File: src/rtl/bitop_16_arbiter_pkg.sv
// Shared opcode and FSM state encodings for the two-requester bitwise-op arbiter.
// Imported by the RTL and by the testbench.
package bitop_16_arbiter_pkg;

    typedef enum logic [1:0] {
        OP_AND = 2'b00,
        OP_OR  = 2'b01,
        OP_XOR = 2'b10,
        OP_NOT = 2'b11
    } op_t;

    typedef enum logic [1:0] {
        IDLE = 2'b00,
        EXEC = 2'b01,
        RESP = 2'b10
    } state_t;

endpackage

File: src/rtl/bitop_16.sv
// Combinational bitwise logic unit: AND, OR, XOR, or NOT of operand a.
// Operand b is ignored for NOT.
module bitop_16
    import bitop_16_arbiter_pkg::*;
#(
    parameter int WIDTH = 16
) (
    input  logic [WIDTH-1:0] a,
    input  logic [WIDTH-1:0] b,
    input  op_t              op,
    output logic [WIDTH-1:0] y
);

    always_comb begin
        y = '0;
        case (op)
            OP_AND:  y = a & b;
            OP_OR:   y = a | b;
            OP_XOR:  y = a ^ b;
            OP_NOT:  y = ~a;
            default: y = '0;
        endcase
    end

endmodule

File: src/rtl/bitop_16_arbiter.sv
// Two-requester arbiter sharing one bitop_16 unit, one transaction at a time.
// The FSM walks IDLE -> EXEC -> RESP; a round-robin pointer breaks ties.
module bitop_16_arbiter
    import bitop_16_arbiter_pkg::*;
#(
    parameter int WIDTH = 16
) (
    input  logic             clk,
    input  logic             rst_n,

    input  logic             req_valid_0,
    output logic             req_ready_0,
    input  logic [1:0]       req_op_0,
    input  logic [WIDTH-1:0] req_a_0,
    input  logic [WIDTH-1:0] req_b_0,
    output logic             rsp_valid_0,
    input  logic             rsp_ready_0,

    input  logic             req_valid_1,
    output logic             req_ready_1,
    input  logic [1:0]       req_op_1,
    input  logic [WIDTH-1:0] req_a_1,
    input  logic [WIDTH-1:0] req_b_1,
    output logic             rsp_valid_1,
    input  logic             rsp_ready_1,

    output logic [WIDTH-1:0] rsp_data,
    output logic             busy
);

    state_t           state;
    state_t           state_next;
    logic             prio;
    logic             owner;
    logic             grant_0;
    logic             grant_1;
    op_t              op_q;
    logic [WIDTH-1:0] a_q;
    logic [WIDTH-1:0] b_q;
    logic [WIDTH-1:0] unit_y;

    bitop_16 #(.WIDTH(WIDTH)) u_unit (
        .a  (a_q),
        .b  (b_q),
        .op (op_q),
        .y  (unit_y)
    );

    // Grants are gated by rst_n so req_ready stays low while reset is held,
    // even though the state register already reads IDLE.
    always_comb begin
        grant_0    = 1'b0;
        grant_1    = 1'b0;
        state_next = state;

        if (state == IDLE && rst_n) begin
            if (req_valid_0 && (!req_valid_1 || !prio))
                grant_0 = 1'b1;
            else if (req_valid_1)
                grant_1 = 1'b1;
        end

        case (state)
            IDLE:    if (grant_0 || grant_1) state_next = EXEC;
            EXEC:    state_next = RESP;
            RESP:    if (owner ? rsp_ready_1 : rsp_ready_0) state_next = IDLE;
            default: state_next = IDLE;
        endcase
    end

    assign req_ready_0 = grant_0;
    assign req_ready_1 = grant_1;
    assign rsp_valid_0 = (state == RESP) && !owner;
    assign rsp_valid_1 = (state == RESP) && owner;
    assign busy        = (state != IDLE);

    always_ff @(posedge clk or negedge rst_n) begin
        if (!rst_n) begin
            state    <= IDLE;
            prio     <= 1'b0;
            owner    <= 1'b0;
            op_q     <= OP_AND;
            a_q      <= '0;
            b_q      <= '0;
            rsp_data <= '0;
        end else begin
            state <= state_next;
            if (grant_0 || grant_1) begin
                owner <= grant_1;
                op_q  <= grant_1 ? op_t'(req_op_1) : op_t'(req_op_0);
                a_q   <= grant_1 ? req_a_1 : req_a_0;
                b_q   <= grant_1 ? req_b_1 : req_b_0;
            end
            if (state == EXEC)
                rsp_data <= unit_y;
            // Hand priority to the other requester once a response is consumed.
            if (state == RESP && state_next == IDLE)
                prio <= ~owner;
        end
    end

endmodule
File: config.mk
export PLATFORM = asap7
export DESIGN_NAME = bitop_16_arbiter
export DESIGN_NICKNAME = d
export VERILOG_FILES = /design/src/rtl/bitop_16_arbiter_pkg.sv /design/src/rtl/bitop_16.sv /design/src/rtl/bitop_16_arbiter.sv
export SDC_FILE = /design/constraint.sdc
export NUM_CORES = 1
export LEC_CHECK = 0
export ABC_AREA = 1
export BUFFER_PORTS_ARGS = -buffer_cell BUFx2_ASAP7_75t_R
export CAP_MARGIN = 30
export CORE_MARGIN = 1
export CORE_UTILIZATION = 40
export CORNER = BC
export DETAILED_ROUTE_END_ITERATION = 6
export PLACE_DENSITY = 0.65
export SYNTH_ARGS = -nofsm -noshare
export SYNTH_HDL_FRONTEND = slang
export SYNTH_SLANG_ARGS = --single-unit
export TNS_END_PERCENT = 50
File: constraint.sdc
# times in ps, capacitances in fF
create_clock -name clk -period 230 [get_ports clk]
set_input_delay 34.5 -clock clk [delete_from_list [all_inputs] [get_ports clk]]
set_output_delay 34.5 -clock clk [all_outputs]
set_load 2 [all_outputs]
==> flow_summary.toml, run 1 <==
[global_route]
grt_max_degree = 55
grtUsageTotal_pct = 7.35
grt_pass1_vias = 4424
grt-ovfl-total = 0
grt_pass1_wl_um = 2010

[synth]
syn_area_um2 = 62.9
syn_avg_cell_area_um2 = 0.122
yosys_warnings = 1
synthFlopType = "DFFASRHQNx1"
synthTopCellsByArea = "DFFASRHQNx1 33%, OAI21x1 11%, NOR3x1 11%"
yosysSeqAreaShare_pct = 32.5
synth_top_cell_area_share_pct = 32.5
synth_compound_area_share_pct = 20.4
synth.distinct_cells = 22
synth_common_cells = "126 x INVx1, 65 x NAND2x1, 58 x OAI21x1"
ys_seq_elements = 54
yosysTopAreaCell = "DFFASRHQNx1"
synthXorXnorAreaFrac_pct = 0
synth_comb_area_leader = "simple AND/OR/NAND/NOR gates"
synthAdderAreaFrac_pct = 0
synthCells = 517
synth-async-reset-ratio_pct = 100
synthSimpleGateAreaFrac_pct = 33.7
yosysMostFrequentCell = "INVx1"

[cells_and_area]
finalCoreUtilization_pct = 48.3
fillers = 834
area_growth_pct = 18.9
n_antenna_cell = 0
drive_gt1_share_pct = 24.7
fin_nets = 734

[clocking]
cts_root_buf = "BUFx4"
clk_pin_slew_ps = 23
cts.htree.levels = 2
clock_latency_ps = 45
cts_tree = "built"
cts_buffers = 5
cts_sinks = 54
cts_hold_buf = 0
cts_buffer_depth = 2

[timing]
max_slew_margin_pct = 61.6
rsz0062_at_grt = "false"
worst_slew_pin_slew_ps = 123
final_hold_viol_count = 0
setup_tns_ps = 0
setup_viol = 0
period_needed_ps = 225
drv_slew = 0
setup_ws_ps = 4.79
period_share_pct = 97.9
finClkSkew_ps = 3.29
fmax_mhz = 4440

[place]
portBuffers = 94
place_ws_ps = 35.0
gp_congestion = 0.552
dpl.hpwl_um = 941

[power]
pwr-share-seq_pct = 29.6
internal_power_mw = 1.21
p_clk_share_pct = 8.4
ir_drop_v = 0.00736
power.total_mw = 2.39
power.switching_mw = 1.18
p_per_area_nw_per_um2 = 31900
p_sw_share_pct = 49.5
power_frac_comb_pct = 61.9
p_leak_nw = 33.9

[worst_hold_path]
min_path_type = "primary input to register"

[worst_setup_path]
endpoint_kind = "primary output"
crit_fanout = 22
cp_cell_sequence = "NAND3x2 -> BUFx10 -> NOR2x1 -> BUFx2"
cp_slowest_stage_delay_ps = 53
cp_data_required_time_ps = 196
worstSetupPathType = "register to primary output"
cpMaxStageDelayCell = "DFFASRHQNx1"
start_kind = "register"
critical_path_arrival_ps = 191

[route]
wl_um = 1220
firstDrtPassIters = 4
drc = 0
routedWlPerCell_um = 1.63
m3_length_um = 607
drt_iter0_markers = 35
num_vias = 4439
ant_nets = 0
route.m4.wl_um = 86
wl_m2_um = 459
vias_per_cell = 5.90

[floorplan]
fp.dieW_um = 14.5
boundaryPins = 95
die_area_um2 = 211
core_um2 = 155
fp.dieH_um = 14.5
initial_core_util_pct = 40.6
rows = 46

[outcome]
status = "finished clean"

[run]
drv_cap = 0
## final timing paths
path / start / to / slack, ps / depth (start not counted)
min reg2reg: rsp_data[2] / rsp_data[2] / 48 / 3
max in group asynchronous: rst_n / a_q[2] / 174 / 2
min in group asynchronous: rst_n / b_q[12] / 26 / 2
max reg2reg: state[0] / b_q[14] / 42 / 6
max: state[0] / req_ready_0 / 5 / 4
min: rsp_ready_0 / prio / 2 / 3
## cells in the final DEF, fill, tap and decap left out, drive strengths merged
cell type	instances
NOR2	42
INV	128
CKINVDC	1
AND2	29
TIEHI	54
AOI21	49
DFFASRHQN	54
NAND2	75
BUF	117
OR3	2
OAI21	58
NAND3	3
NOR3	42
OA21	2
AO21	2
AND3	3
## kinds of logic (layout without fill, tap and decap cells)
| family | count (synthesis) | count (layout) |
|---|---|---|
| buffers and inverters | 155 | 246 |
| and+or+nand+nor | 196 | 196 |
| DFF | 54 | 54 |
| AOI/OAI and AO/OA | 111 | 111 |
| other | 1 | 54 |
## final cells by class
| class | count | area (µm²) | share of cell area (%) |
|---|---|---|---|
| clock inverters | 2 | 0.394 | 0.526 |
| clock buffers | 6 | 0.685 | 0.916 |
| tie cells | 54 | 2.36 | 3.16 |
| multi-input cells | 307 | 34.1 | 45.5 |
| repair buffers | 111 | 8.57 | 11.5 |
| well taps | 92 | 2.68 | 3.59 |
| inverters | 127 | 5.57 | 7.45 |
| flip-flops and latches | 54 | 20.5 | 27.4 |
## worst max-delay path, delay by kind of cell, from the launching register on
family / cells / cell delay (ps)
buf+inv: 2 / 44
flops: 1 / 53
simple gates: 2 / 37
## repair_timing
item                                    4_1_cts  5_1_grt
gates resized for setup                       0        1
endpoints found under the setup margin        2        1
setup buffers                                 2        0
pin swaps                                     0        1
cloned                                        0        0
## routing by layer
| metal | share of wire (%) | global-route usage, % | vias to the layer above |
|---|---|---|---|
| M7 | 0 | 0 | - |
| M6 | 0 | 0 | 0 |
| M5 | 5.8 | 2.66 | 0 |
| M4 | 7.0 | 1.90 | 69 |
| M3 | 50 | 15.2 | 197 |
| M2 | 38 | 15.9 | 2387 |
| M1 | - | - | 1786 |
## stage by stage
stage	cell area, µm²	hold WS, ps	instances
after global routing	74.8	1.84	753
after CTS	74.7	1.36	753
after detailed placement	73.5	47.9	743
after global placement	73.3	47.8	742
final	74.8	2.13	753
after floorplan	65.2	17.6	570
## power by group through the flow
stage               clock network, mW  logic, mW  registers, mW
CTS                             0.205       1.49          0.709
floorplan                           0       1.29          0.706
global placement                    0       1.45          0.725
detailed placement                  0       1.47          0.727
finish                          0.201       1.48          0.708
global route                    0.212       1.56          0.718
## registers in the layout, summed over array words and instances, names as in the netlist
| name | count |
|---|---|
| b_q | 16 |
| prio | 1 |
| state | 2 |
| rsp_data | 16 |
| owner | 1 |
| a_q | 16 |
| op_q | 2 |
Power figures use the tool's default switching activity.
==> inputs of run 2 (changes only) <==
- clock period: 230 -> 245 ps (I/O delays scaled with it)
==> run 2 against run 1 <==
- combinational power down 7%
- worst hold slack better by 2.1 ps
- global-route usage up 0.34 points
- worst setup slack better by 16 ps
- sequential power down 4.9%
- design area up 0.16%
- highest routed layer unchanged
==> flow_summary.toml, run 2 (synthesis gave the netlist of run 1 again) <==
[outcome]
status = "finished clean"

[clocking]
cts_tree = "built"
cts_buffers = 5
cts_sinks = 54
cts.htree.levels = 2
cts_buffer_depth = 2
cts_root_buf = "BUFx4"
clk_pin_slew_ps = 21
clock_latency_ps = 44

[floorplan]
die_area_um2 = 211
boundaryPins = 95
fp.dieH_um = 14.5
rows = 46
core_um2 = 155
initial_core_util_pct = 40.6
fp.dieW_um = 14.5

[timing]
max_slew_margin_pct = 58.2
setup_ws_ps = 21.2
whs_ps = 4.28
fmax_mhz = 4470
rsz0062_at_grt = "false"
final_hold_viol_count = 0
finClkSkew_ps = 2.74
worst_slew_pin_slew_ps = 134
setup_tns_ps = 0
period_needed_ps = 224
drv_slew = 0
setup_viol = 0
period_share_pct = 91.3

[route]
wl_um = 1250
m3_length_um = 630
route.m4.wl_um = 86
drt_iter0_markers = 49
vias_per_cell = 5.77
drc = 0
wl_m2_um = 464
num_vias = 4360
ant_nets = 0
routedWlPerCell_um = 1.65
firstDrtPassIters = 3

[place]
placedCellCount = 743
place_ws_ps = 42.9
dpl.hpwl_um = 975
gp_congestion = 0.540
portBuffers = 94
place_area_um2 = 73.6

[worst_setup_path]
start_kind = "register"
cp_data_required_time_ps = 208
endpoint_kind = "primary output"
crit_fanout = 15
critical_path_arrival_ps = 187
worstSetupPathType = "register to primary output"
cpMaxStageDelayCell = "DFFASRHQNx1"
crit_buf_inv = 1
cp_top_family = "flip-flops"
cp_slowest_stage_delay_ps = 66
cp_cell_sequence = "NAND3x2 -> NOR2x2 -> BUFx2"

[global_route]
grt_pass1_vias = 4387
grt-ovfl-total = 0
top_usage_layer = "M2"
grt_use_m4_pct = 1.97
m2_usage_pct = 17.0
grt_pass1_wl_um = 2090
grtUsageTotal_pct = 7.69
grt_max_degree = 52
m3_usage_pct = 15.7

[cells_and_area]
final_cells = 755
fin_nets = 736
final_cell_mix = "126 x INVx1, 97 x BUFx2, 65 x NAND2x1"
fin_area_um2 = 74.9
fillers = 871
area_growth_pct = 19.1
layout.cells.most_common = "INVx1"
largestRegisters = "a_q x16, b_q x16, rsp_data x16"
multiInputGateArea_um2 = 34.1
drive_gt1_share_pct = 24.9
seq_area_um2 = 20.5
n_antenna_cell = 0

[power]
p_per_area_nw_per_um2 = 30100
p_leak_nw = 34.2
ir_drop_v = 0.00787

[worst_hold_path]
min_path_type = "primary input to register"

[run]
drv_cap = 0
==> run 2: cell types whose count changed in the layout (fill, tap and decap cells not counted), sizes merged <==
cell	before	now
BUF	117	121
CKINVDC	1	0
INV	128	127
==> run 2: final cells by class <==
cell class                      count  area share [%]
Multi-Input combinational cell    307            45.5
Sequential cell                    54            27.3
Tie cell                           54            3.15
Tap cell                           92            3.58
Timing Repair Buffer              113            11.7
Inverter                          127            7.43
Clock buffer                        8            1.32
==> run 2: timing repair <==
action                                  4_1_cts  5_1_grt
hold buffers                                  2        0
resized for setup                             0        0
endpoints found under the hold margin         3        0
setup buffers                                 2        0
endpoints found under the setup margin        1        0
==> run 2: worst paths after layout <==
path / from / depth (start not counted) / slack, ps / endpoint
worst max-delay path: state[0] / 3 / 21 / req_ready_1
min in group asynchronous: rst_n / 3 / 15 / owner
worst min-delay path: rsp_ready_0 / 3 / 4 / prio
max in group asynchronous: rst_n / 3 / 169 / op_q[0]
worst max register to register: state[0] / 7 / 22 / a_q[11]
worst min register to register: rsp_data[5] / 3 / 48 / rsp_data[5]
==> run 2: worst reg2reg max path, stage delays in order (launching register included) <==
cell and delay, ps:
DFFASRHQNx1 66, NAND3x2 27, BUFx3 19, BUFx3 22
BUFx3 39, NOR3x1 27, NOR2x1 12, NAND2x1 7
==> run 2: power by group <==
group	switching, mW	total (mW)	internal, mW	leakage [nW]
logic	0.890	1.38	0.487	27.1
registers	0.103	0.673	0.570	6.29
clock network	0.106	0.207	0.100	0.805
total	1.10	2.26	1.16	34.2
==> run 2: per-layer routing <==
metal | part of all wire [%] | vias to the layer above
M1 | - | 1790
M2 | 37 | 2294
M3 | 50 | 205
M4 | 6.9 | 71
M5 | 5.4 | 0
M6 | 0 | 0
M7 | 0 | -
==> run 2: through the flow <==
step / utilization, % / power [mW]
6_report: 48.4 / 2.26
5_1_grt: 48.4 / 2.36
4_1_cts: 48.4 / 2.27
3_5_place_dp: 47.5 / 2.06
3_3_place_gp: 47.4 / 2.04
2_1_floorplan: - / 1.88
==> inputs of run 3 (changes only) <==
- CELL_PAD_IN_SITES_DETAIL_PLACEMENT: default -> 0
- CELL_PAD_IN_SITES_GLOBAL_PLACEMENT: default -> 2
- CORE_UTILIZATION: 40 -> 36
- PLACE_DENSITY: 0.65 -> 0.86
==> run 3 against run 2 <==
- flip-flop and latch count did not move
- highest routed layer unchanged
- sequential share of layout area rose by 0.069 points
- maximum frequency fell by 3.3%
- largest power group unchanged
- power barely moved
==> flow_summary.toml, run 3 (synthesis gave the netlist of run 1 again) <==
[route]
routedWlPerCell_um = 1.65
vias_per_cell = 5.79
drt_iter0_markers = 62
drc = 0
num_vias = 4378
ant_nets = 0
wl_um = 1250
firstDrtPassIters = 4

[worst_setup_path]
start_kind = "register"
reg2reg_setup_slack_ps = 17
rr_endpoint = "a_q[6]"
cp_data_required_time_ps = 208
endpoint_kind = "primary output"
crit_fanout = 11
reg2reg_from = "state[1]"
critical_path_arrival_ps = 195
worstSetupPathType = "register to primary output"
worstRegToRegCells = 5

[clocking]
clock_latency_ps = 45
cts.htree.levels = 2
cts.repair.resized = 0
cts_sinks = 54
clk_pin_slew_ps = 20
cts_tree = "built"
cts_buffer_depth = 2
cts_root_buf = "BUFx4"
cts_buffers = 5

[timing]
fmax_mhz = 4320
final_hold_viol_count = 0
setup_viol = 0
finClkSkew_ps = 2.76
rsz0062_at_grt = "false"
worst_slew_pin_slew_ps = 185
setup_tns_ps = 0
period_needed_ps = 231
period_share_pct = 94.4
setup_ws_ps = 13.7
max_slew_margin_pct = 42.3
drv_slew = 0

[power]
ir_drop_v = 0.00645
p_leak_nw = 33.8
p_per_area_nw_per_um2 = 30200

[place]
place_ws_ps = 45.3
gp_congestion = 0.563
portBuffers = 94
dpl.hpwl_um = 968

[global_route]
grt_use_m4_pct = 2.59
grt_max_degree = 47
grt_pass1_vias = 4538
m3_usage_pct = 14.4
grt-ovfl-total = 0
top_usage_layer = "M2"
grtUsageTotal_pct = 6.91
grt_pass1_wl_um = 2050
m2_usage_pct = 14.5

[cells_and_area]
drive_gt1_share_pct = 24.5
fillers = 980
fin_nets = 733
area_growth_pct = 18.8
largestRegisters = "a_q x16, b_q x16, rsp_data x16"
final_cell_mix = "126 x INVx1, 96 x BUFx2, 65 x NAND2x1"
layout.cells.most_common = "INVx1"
n_antenna_cell = 0

[floorplan]
initial_core_util_pct = 36.8
die_area_um2 = 232
core_um2 = 171
fp.dieH_um = 15.2
boundaryPins = 95
fp.dieW_um = 15.2
rows = 48

[run]
drv_cap = 0

[worst_hold_path]
min_path_type = "primary input to async pin"

[outcome]
status = "finished clean"
[run 3: cell count changes in the layout (fill, tap and decap cells not counted)]
cell	delta
BUFx10	+1
BUFx6f	-3
BUFx2	-1
[run 3: layout make-up]
class	instances	area (µm²)	share of cell area (%)
Multi-Input combinational cell	307	34.1	45.6
Inverter	127	5.57	7.45
Tie cell	54	2.36	3.16
Clock buffer	8	0.991	1.33
Timing Repair Buffer	110	8.47	11.3
Tap cell	96	2.80	3.75
Sequential cell	54	20.5	27.4
[run 3: how the worst max path moves through the flow]
stage	startpoint	slack [ps]	to	depth (start not counted)
detailed placement	rst_n	45	a_q[3]	6
global placement	rst_n	52	a_q[2]	6
floorplan	state[1]	67	req_ready_0	4
finish	state[1]	14	req_ready_0	4
CTS	state[0]	5	req_ready_0	4
global route	state[1]	4	req_ready_0	4
[run 3: what timing repair did]
item                       in CTS  in global routing
setup buffers                   0                  1
hold endpoints to repair        8                  0
hold buffers                    1                  0
setup endpoints to repair       0                  1
[run 3: where the power goes]
part / switching, mW / internal, mW
logic: 0.895 / 0.485
clock network: 0.106 / 0.100
registers: 0.0984 / 0.570
[run 3: layer usage]
layer,routed length (µm),vias to the layer above
M5,62,0
M7,0,-
M3,625,170
M1,-,1784
M6,0,0
M2,470,2363
M4,92,61
[run 3: per-stage QoR]
step	area, µm²	power [mW]	std cells	utilization [%]	hold WS (ps)
after floorplan	65.2	1.88	570	-	19.8
after global placement	73.4	2.04	745	43.0	41.6
after detailed placement	73.6	2.06	746	43.1	41.7
after CTS	74.6	2.27	755	43.7	4.20
after global routing	74.7	2.36	756	43.8	3.20
final	74.7	2.26	756	43.8	6.45
[run 3: worst max-delay path, cell delays in order, from the launching register on]
cell and delay (ps):
DFFASRHQNx1 64, NAND3x2 26, BUFx3 30, NOR2x1 11
BUFx2 18
